## src/rtl/branch_target_buffer.sv

```systemverilog
// 2-way set-associative branch target buffer: same-cycle lookup for fetch, clocked training from execute.
// Optional BTB_2BIT_COUNTER_EN adds a 2-bit saturating direction counter per entry.
`timescale 1ns/1ps
module branch_target_buffer #(
  parameter int SETS = 8
) (
  input  logic        clk,
  input  logic        rst,
  input  logic [31:0] fetch_pc,
  output logic        btb_miss,
  output logic [31:0] btb_rdata,
  input  logic        update_valid,
  input  logic [31:0] update_pc,
  input  logic [31:0] update_target,
  input  logic        update_taken
);
  localparam int IDX  = $clog2(SETS);
  localparam int TAGW = 30 - IDX;

  logic [1:0]      valid_r  [SETS];
  logic [TAGW-1:0] tag_r    [SETS][2];
  logic [31:0]     target_r [SETS][2];
  logic [SETS-1:0] lru_r;
`ifdef BTB_2BIT_COUNTER_EN
  logic [1:0]      ctr_r    [SETS][2];

  function automatic logic [1:0] ctr_inc(input logic [1:0] c);
    if (c == 2'b11) return 2'b11;
    else return c + 2'b01;
  endfunction

  function automatic logic [1:0] ctr_dec(input logic [1:0] c);
    if (c == 2'b00) return 2'b00;
    else return c - 2'b01;
  endfunction
`endif

  logic [IDX-1:0]  f_idx_s;
  logic [TAGW-1:0] f_tag_s;
  logic [1:0]      f_hit_s;
  logic            f_way_s;
  logic            f_pred_s;

  logic [IDX-1:0]  u_idx_s;
  logic [TAGW-1:0] u_tag_s;
  logic [1:0]      u_hit_s;
  logic            u_hit_any_s;
  logic            u_way_s;

  logic            unused_pc_bits_s;
  assign unused_pc_bits_s = ^{fetch_pc[1:0], update_pc[1:0]};

  // Fetch lookup: pure function of fetch_pc and stored state.
  always_comb begin
    f_idx_s    = fetch_pc[IDX+1:2];
    f_tag_s    = fetch_pc[31:IDX+2];
    f_hit_s[0] = valid_r[f_idx_s][0] && (tag_r[f_idx_s][1'b0] == f_tag_s);
    f_hit_s[1] = valid_r[f_idx_s][1] && (tag_r[f_idx_s][1'b1] == f_tag_s);
    f_way_s    = f_hit_s[1];
`ifdef BTB_2BIT_COUNTER_EN
    f_pred_s   = (|f_hit_s) && ctr_r[f_idx_s][f_way_s][1];
`else
    f_pred_s   = |f_hit_s;
`endif
    btb_miss   = ~f_pred_s;
    if (f_pred_s) btb_rdata = target_r[f_idx_s][f_way_s];
    else          btb_rdata = 32'h0000_0000;
  end

  // Update way selection: hit way, else first invalid way, else the LRU victim.
  always_comb begin
    u_idx_s     = update_pc[IDX+1:2];
    u_tag_s     = update_pc[31:IDX+2];
    u_hit_s[0]  = valid_r[u_idx_s][0] && (tag_r[u_idx_s][1'b0] == u_tag_s);
    u_hit_s[1]  = valid_r[u_idx_s][1] && (tag_r[u_idx_s][1'b1] == u_tag_s);
    u_hit_any_s = |u_hit_s;
    if (u_hit_any_s)                 u_way_s = u_hit_s[1];
    else if (!valid_r[u_idx_s][0])   u_way_s = 1'b0;
    else if (!valid_r[u_idx_s][1])   u_way_s = 1'b1;
    else                             u_way_s = lru_r[u_idx_s];
  end

  // Control state: valid, LRU and counters; reset discards any concurrent update.
  always_ff @(posedge clk) begin
    if (rst) begin
      for (int s = 0; s < SETS; s++) begin
        valid_r[s] <= 2'b00;
`ifdef BTB_2BIT_COUNTER_EN
        ctr_r[s][0] <= 2'b00;
        ctr_r[s][1] <= 2'b00;
`endif
      end
      lru_r <= {SETS{1'b0}};
    end else if (update_valid) begin
      if (update_taken) begin
        valid_r[u_idx_s][u_way_s] <= 1'b1;
        lru_r[u_idx_s]            <= ~u_way_s;
`ifdef BTB_2BIT_COUNTER_EN
        if (u_hit_any_s) ctr_r[u_idx_s][u_way_s] <= ctr_inc(ctr_r[u_idx_s][u_way_s]);
        else             ctr_r[u_idx_s][u_way_s] <= 2'b10;
`endif
      end else if (u_hit_any_s) begin
`ifdef BTB_2BIT_COUNTER_EN
        ctr_r[u_idx_s][u_way_s] <= ctr_dec(ctr_r[u_idx_s][u_way_s]);
`else
        valid_r[u_idx_s][u_way_s] <= 1'b0;
`endif
      end
    end
  end

  // Payload: tag and target carry no reset, they are qualified by valid.
  always_ff @(posedge clk) begin
    if (!rst && update_valid && update_taken) begin
      tag_r[u_idx_s][u_way_s]    <= u_tag_s;
      target_r[u_idx_s][u_way_s] <= update_target;
    end
  end

endmodule

```

## config.mk

```make
export PLATFORM = ihp-sg13g2
export DESIGN_NAME = branch_target_buffer
export DESIGN_NICKNAME = d
export VERILOG_FILES = /design/src/rtl/branch_target_buffer.sv
export SDC_FILE = /design/constraint.sdc
export NUM_CORES = 1
export LEC_CHECK = 0
export BUFFER_PORTS_ARGS = -buffer_cell sg13g2_buf_2
export CAP_MARGIN = 15
export CORE_AREA = 20 20 501 504
export DETAILED_ROUTE_END_ITERATION = 16
export DIE_AREA = 0 0 521 524
export GPL_TIMING_DRIVEN = 1
export PLACE_DENSITY = 0.66
export SLEW_MARGIN = 10
export SYNTH_ARGS = -nofsm -noshare
export SYNTH_HDL_FRONTEND = slang
export SYNTH_SLANG_ARGS = --single-unit
```

## constraint.sdc

```tcl
create_clock -name clk -period 6.95 [get_ports clk]
set_input_delay 0.695 -clock clk [delete_from_list [all_inputs] [get_ports clk]]
set_output_delay 0.695 -clock clk [all_outputs]
set_load 0.02 [all_outputs]
```

# == After elaboration in Yosys (flattened, before gate mapping) ==
# Memories as Yosys holds them, arrays and structs flattened.
# Index checks and enable logic that the tools add are counted.
# totals
output_inout_bits,33
input_bits,100
memories,3
word_cells,72
mem_bits_rw,960
reg_bits,8
# mem_list
memory,words,width,read_ports,rd_clocked_by_memory_dff,wr,line_no,rtl
target_r,8,64,1,0,1,22,logic [31:0] target_r [SETS][2];
tag_r,8,54,2,0,1,21,logic [TAGW-1:0] tag_r [SETS][2];
valid_r,8,2,2,0,8,20,logic [1:0] valid_r [SETS];
# op_classes
eq_ne,4
bitwise_logic,6
n_mux,37
n_reduce_logical,14
order_cmp,7
# op_table
operator,count
32-bit 2-to-1 mux,5
27-bit equality test,4
64-bit 2-to-1 mux,1
54-bit 2-to-1 mux,1
32-bit demux with 1-bit select,1
27-bit demux with 1-bit select,1
27-bit 2-to-1 mux,1
1-bit 2-to-1 mux,18
1-bit logical AND,9
8-bit bitwise mux,1
2-bit 2-to-1 mux,4
2-bit OR reduction,3
2-bit >= comparator (second input constant),2
3-bit by 4-bit less-than comparator with 1-bit output (second input constant),1
1-bit NOT with 2-bit output,2
1-bit binary-select mux with 3-bit select,1
1-bit demux with 3-bit select,1
3-bit by 1-bit >= comparator with 1-bit output (second input constant),1
3-bit 2-to-1 mux,1
1-bit by 2-bit less-than comparator with 1-bit output (second input constant),1
2-bit by 1-bit less-than comparator with 1-bit output (second input constant),1
1-bit NOT,2
1-bit OR,2
2-bit AND reduction,1
other kinds (3),3

# == Logic depth before layout (Yosys ltp) ==
# Gate-level depths: netlist of run 1.
# logic_depth
word_depth,13
depth_mapped,18
mapped_depth_nobuf,9

# == Worst setup path after synthesis of run 1 ==
# OpenSTA, ideal clock, no wires.
# synth_timing
path_kind,input to output
from,input fetch_pc[2]
to,output btb_rdata[22]
arrival_time_ns,2.429
cell_stages,13
path_slack_ns,3.826
required_ns,6.255
path_cell_list,buf_2 buf_4 buf_2 buf_2 mux4_1 mux2_1 xor2_1 nor4_1 nand4_1 nand2_1 buf_4 buf_2 and2_1
# synth_via
elab_chain_len,8
# synth_rtl
element,line_no,rtl
"start, declared",9,"input logic [31:0] fetch_pc,"
memory read 8 x 54 bit,n/a,
27-bit equality test,58,f_hit_s[1] = valid_r[f_idx_s][1] && (tag_r[f_idx_s][1'b1] == f_tag_s);
1-bit logical AND,58,
1-bit NOT with 2-bit output (implied by the code),66,if (f_pred_s) btb_rdata = target_r[f_idx_s][f_way_s];
32-bit 2-to-1 mux (implied by the code) (3 in series),66,
32-bit 2-to-1 mux (*),66,
"end, declared",11,"output logic [31:0] btb_rdata,"
# Mark *: on every way between the ends. The rest lies on a longest branch, timed or not. The select of a mux whose other input is x is not followed.

# == Final worst setup path of run 1 ==
# layout_timing
from,input fetch_pc[4]
to,output btb_rdata[10]
# The elaborated chain is that of the path after synthesis.

==> reports/results.ini, run 1 <==
[worst_hold_path]
hold_class = flop to flop
min_to = lru_r[2]
min_path_cells = 2
hold_path.startpoint = lru_r[2]

[outcome]
failed_checks = max-fanout violations
status = complete, but fails checks

[worst_setup_path]
crit_fanout = 8
slowest_delay_ps = 380
crit_required_ps = 6250
crit_path_end_kind = primary output
reg2reg_depth = 11
crit_path_frequent_cell = buf_1
slowest_stage = nand2_1
critPathArrivalTime_ps = 4380
crit_chain = buf_2, buf_1, buf_1, buf_1, mux4_1, mux2_1, xnor2_1, nand4_1, nor4_1, nand2_1, buf_1, buf_1, mux4_1, and2_1, buf_2
start_kind = input port
r2r-start = tag_r[3][47]
crit_family = buffers and inverters
criticalPathCategory = input port to primary output
r2r_slack_ps = 3280
critPathBufInv = 7
r2r-end = target_r[6][2]

[grt]
use_metal3 = 0.158
grt_util_metal4 = 0.00194
grt_pass1_wl_um = 272000
gr-total-overflow = 0
busiest_layer = Metal2
use_metal2 = 0.194
grt_max_degree = 17
antenna_found_initial = 3
grt_pass1_vias = 32543
track_usage = 0.0877

[drt]
via_per_inst = 6.32
firstDrtPassIters = 5
metal4_wirelength_um = 3590
wl_per_cell_um = 40.0
routed-wl-metal3_um = 93400
drc = 0
vias = 29701
ant_nets = 0
routed_wl_um = 188000
drtIter0Drc = 1480
wl_metal2_um = 91000

[sta]
skew_ps = 84.8
final.period_utilization = 0.730
worst_slew_pin_slew_ps = 890
relSlewSlack = 0.645
period_needed_ps = 5070
setup_viol = 0
slew_viol_final = 0
drv_fanout = 1
fin_tns_setup_ps = 0
rsz0062_at_grt = no
hold_viol_final = 0
hold_ws_ps = 303
fmax_ghz = 0.197

[place]
hpwlAfterDp_um = 140000
port_buffers = 128
place.gp.congestion = 0.501

[die]
rows = 127
start_util = 0.399
n_tap_cell = 0
dieArea_um2 = 273000
core-area_um2 = 231000
die-height_um = 524
die_w_um = 521
ioPinCount = 133

[synth]
yosys.area.top_type = dfrbpq_1
synth-xor-area-share = 0.0158
yosysMostFrequentCell = mux2_1
syn-instance-count = 3349
synth.distinct_cells = 40
synth.avg_cell_area_um2 = 27.5
synthDominantCellAreaShare = 0.515
yosys_warnings = 1
yosysSeqAreaShare = 0.515
synth_flop_cell = dfrbpq_1
synthSimpleGateAreaFrac = 0.0287
syn_area_um2 = 92100
synthTopCellsByArea = dfrbpq_1 (51%), mux2_1 (21%), mux4_1 (14%), buf_8 (2.5%), buf_16 (1.6%)
yosys-mux-area-fraction = 0.347
synth_compound_area_frac = 0.0231
synth_comb_area_leader = multiplexers
yosys-top-cells-count = mux2_1 (1070), dfrbpq_1 (968), mux4_1 (329)
ys_ff_latch = 968

[clock_network]
cts_root_buffer = buf_16
ctsHtreeMaxLevel = 5
cts_buffer_depth = 4
clock_sinks = 968
clkSlewWorstSetupHoldPaths_ps = 30
post-cts-setup-buffer-count = 0
cts_resized = 0
holdBufCountCts = 0
cts_buffers = 170
clkLatencyLatePin_ps = 470
cts_tree = done

[final_layout]
final_layout_size_suffix_gt1_frac = 0.0728
fin_nets = 4790
syn2layout_area_growth_pct = 14.3

[job]
max-cap-violations = 0

[pwr]
combPwrFrac = 0.081
p_sw_mw = 2.56
power.internal_mw = 12.8
p_leak_nw = 8560
p_clk_frac = 0.361
p_seq_frac = 0.559
peakVddDrop_mv = 4.63
p_sw_frac = 0.167
totalPowerFinal_mw = 15.3
powerDensity_nw_per_um2 = 145

==> worst max path at each step <==
stage	from	endpoint	slack [ps]	depth (start not counted)
global placement	update_pc[2]	tag_r[3][22]	1660	16
finish	fetch_pc[4]	btb_rdata[10]	1880	15
global route	fetch_pc[4]	btb_rdata[24]	1540	15
detailed placement	update_pc[2]	target_r[1][4]	1710	16
floorplan	fetch_pc[2]	btb_rdata[22]	3830	13
CTS	fetch_pc[2]	btb_rdata[24]	1800	14
==> power groups by stage <==
stage                     combinational, mW  sequential, mW  clock (mW)
after detailed placement               1.22            8.62           0
after CTS                              1.23            8.56        5.54
final                                  1.24            8.56        5.53
after global placement                 1.21            8.60           0
after global routing                   1.33            8.61        5.77
after floorplan                        1.01            8.52           0
==> worst reg2reg max path, stage by stage (launching register included) <==
cell      delay, ps
dfrbpq_1        190
mux4_1          190
mux2_1          140
xor2_1          150
nor4_1          420
nand4_1         340
or4_1           330
buf_1           160
a22oi_1         690
buf_1           360
buf_1           350
mux2_1          230
==> through the flow <==
stage                     area (µm²)  worst slack [ps]  utilization  instances
final                         105000              1880        0.457       4696
after global routing          105000              1540        0.457       4696
after CTS                     105000              1800        0.457       4695
after detailed placement       97300              1710        0.422       4518
after global placement         97300              1660        0.422       4518
after floorplan                99100              3830            -       4316
==> cells by family after synthesis <==
| kind of cell | count (synthesis) |
|---|---|
| mux | 1399 |
| flops | 968 |
| buf+inv | 408 |
| simple gates | 281 |
| compound gates | 192 |
| xor+xnor | 100 |
| other cells | 1 |
==> flip-flops by register name, indices dropped and copies added, names as in the netlist <==
register,cells
target_r,512
lru_r,8
valid_r,16
tag_r,432
==> final cells by class <==
cell class              count  area, µm²
diodes                      1       5.44
clock buffers             177       8030
fillers                 12679     125000
inverters                  12       72.6
multi-input cells        1972      38200
flip-flops and latches    968      47400
tie cells                 968       7030
repair buffers            598       4600
==> layout by cell type, fill, tap and decap left out, drive strengths merged, types with 13 or more instances in the layout <==
master / count
xnor2: 74
mux4: 329
nor2b: 29
nand3: 20
a21oi: 38
nor2: 16
mux2: 1070
a22oi: 54
and2: 70
nand2: 61
nor4: 13
a221oi: 36
xor2: 26
tiehi: 968
nand2b: 25
dfrbpq: 968
a21o: 21
o21ai: 43
buf: 775
nand4: 20
==> metal layers <==
layer | vias up | share of wire
Metal2 | 13954 | 0.48
Metal4 | 8 | 0.019
Metal5 | - | 0.00019
Metal1 | 15304 | -
Metal3 | 435 | 0.50
No activity file was read; power rests on OpenSTA's default activity.
==> run 2: changes to the inputs <==
==> constraint.sdc (replaced) <==
create_clock -name clk -period 5.1 [get_ports clk]
set_input_delay 0.51 -clock clk [delete_from_list [all_inputs] [get_ports clk]]
set_output_delay 0.51 -clock clk [all_outputs]
set_load 0.02 [all_outputs]
==> reports/results.ini, run 2 (synthesis results as in run 1) <==
[sta]
setup_viol = 0
skew_ps = 18.8
fin_tns_setup_ps = 0
final.period_utilization = 0.824
timing.final.ws_setup_ps = 899
hold_viol_final = 0
worst_slew_pin_slew_ps = 752
period_needed_ps = 4200
relSlewSlack = 0.700
rsz0062_at_grt = no
fmax_ghz = 0.238
drv_fanout = 1
slew_viol_final = 0

[die]
die-height_um = 524
die_w_um = 521
dieArea_um2 = 273000
start_util = 0.399
core-area_um2 = 231000
n_tap_cell = 0
rows = 127
ioPinCount = 133

[worst_setup_path]
slowest_stage = a22oi_1
critPathArrivalTime_ps = 4480
critPathBufInv = 10
crit_path_frequent_cell = buf_1
criticalPathCategory = input port to flop
crit_family = buffers and inverters
reg2reg_depth = 13
start_kind = input port
crit_chain = buf_2, buf_2, buf_1, buf_1, buf_1, buf_1, nand2b_1, o21ai_1, a22oi_1, a21o_1, a221oi_1, nand4_1, or4_1, buf_1, buf_1, a22oi_1, buf_4, buf_1, mux2_1
crit_path_end_kind = flop
crit_required_ps = 5380
crit_fanout = 8
slowest_delay_ps = 480
cp.depth = 19

[pwr]
combPwrFrac = 0.081
p_sw_frac = 0.167
p_leak_nw = 8550
p_seq_frac = 0.559
peakVddDrop_mv = 4.03
p_sw_mw = 3.48
powerDensity_nw_per_um2 = 197
totalPowerFinal_mw = 20.9
p_clk_frac = 0.360
power.internal_mw = 17.4

[drt]
vias = 29634
via_per_inst = 6.28
drtIter0Drc = 1422
wl_metal2_um = 92200
dr.max_layer_used = Metal5
wl_per_cell_um = 40.1
ant_nets = 0
drc = 0
firstDrtPassIters = 5
routed_wl_um = 189000
routed-wl-metal3_um = 93500
metal4_wirelength_um = 3450

[outcome]
failed_checks = max-fanout violations
status = complete, but fails checks

[final_layout]
multi_input_comb_area_um2 = 38200
instances_no_fill = 4721
final_cell_mix = mux2_1 (1070), dfrbpq_1 (968), tiehi (968), buf_1 (404), mux4_1 (329)
final.fill_count = 12579
syn2layout_area_growth_pct = 14.9
largest_reg_flops = 512
fin_util = 0.459
ff_latch_area_um2 = 47400
final_layout_size_suffix_gt1_frac = 0.0883
n_antenna_cell = 0
top_register = target_r
fin_nets = 4816
reg.largest.list = target_r x512, tag_r x432, valid_r x16
layout_commonest_cell = mux2_1

[grt]
grt_pass1_vias = 32476
grt_max_degree = 17
antenna_found_initial = 4
track_usage = 0.0881
grt_pass1_wl_um = 273000
gr-total-overflow = 0

[clock_network]
ctsHtreeMaxLevel = 5
clock_sinks = 968
cts_resized = 0
clkLatencyLatePin_ps = 420
cts_buffers = 170
post-cts-setup-buffer-count = 0
holdBufCountCts = 0
clkSlewWorstSetupHoldPaths_ps = 20
cts_tree = done
cts_buffer_depth = 4
cts_root_buffer = buf_16

[place]
place.gp.congestion = 0.496
port_buffers = 128
dpl_worst_slack_ps = 595
hpwlAfterDp_um = 142000
dp.cells = 4544

[worst_hold_path]
hold_class = input port to flop
min_path_cells = 2

[job]
max-cap-violations = 0

## run 2: cell count changes in the layout (fill, tap and decap cells not counted)
cell       change
buf_8          +3
buf_2         +51
buf_1         -49
antennanp      -1
buf_4         +21
## run 2: worst paths after layout
path	start	slack, ps	endpoint
hold reg to reg	lru_r[7]	310	lru_r[7]
setup / recovery	update_pc[2]	900	tag_r[3][6]
hold / removal	update_target[14]	300	target_r[0][14]
setup reg to reg	tag_r[7][43]	1730	tag_r[3][6]
## run 2: layout make-up
type	instances	area share
Multi-Input combinational cell	1972	0.361
Clock buffer	177	0.0759
Sequential cell	968	0.448
Inverter	12	0.000686
Tie cell	968	0.0664
Timing Repair Buffer	624	0.0481
## run 2: per-stage QoR
stage | hold WS, ps | instance area (µm²)
after global routing | 169 | 106000
after global placement | 293 | 97800
after floorplan | 278 | 99100
final | 299 | 106000
after detailed placement | 294 | 97800
after CTS | 169 | 106000
## run 2: layer usage
layer,GRT usage,up-vias
Metal5,0,-
Metal4,0.000986,19
Metal3,0.159,404
Metal2,0.196,13847
Metal1,-,15364
## run 2: power groups by stage
stage / logic, mW / clock network [mW] / registers, mW
global placement: 1.65 / 0 / 11.7
floorplan: 1.38 / 0 / 11.6
finish: 1.69 / 7.51 / 11.7
global route: 1.82 / 7.83 / 11.7
detailed placement: 1.67 / 0 / 11.7
CTS: 1.68 / 7.54 / 11.7
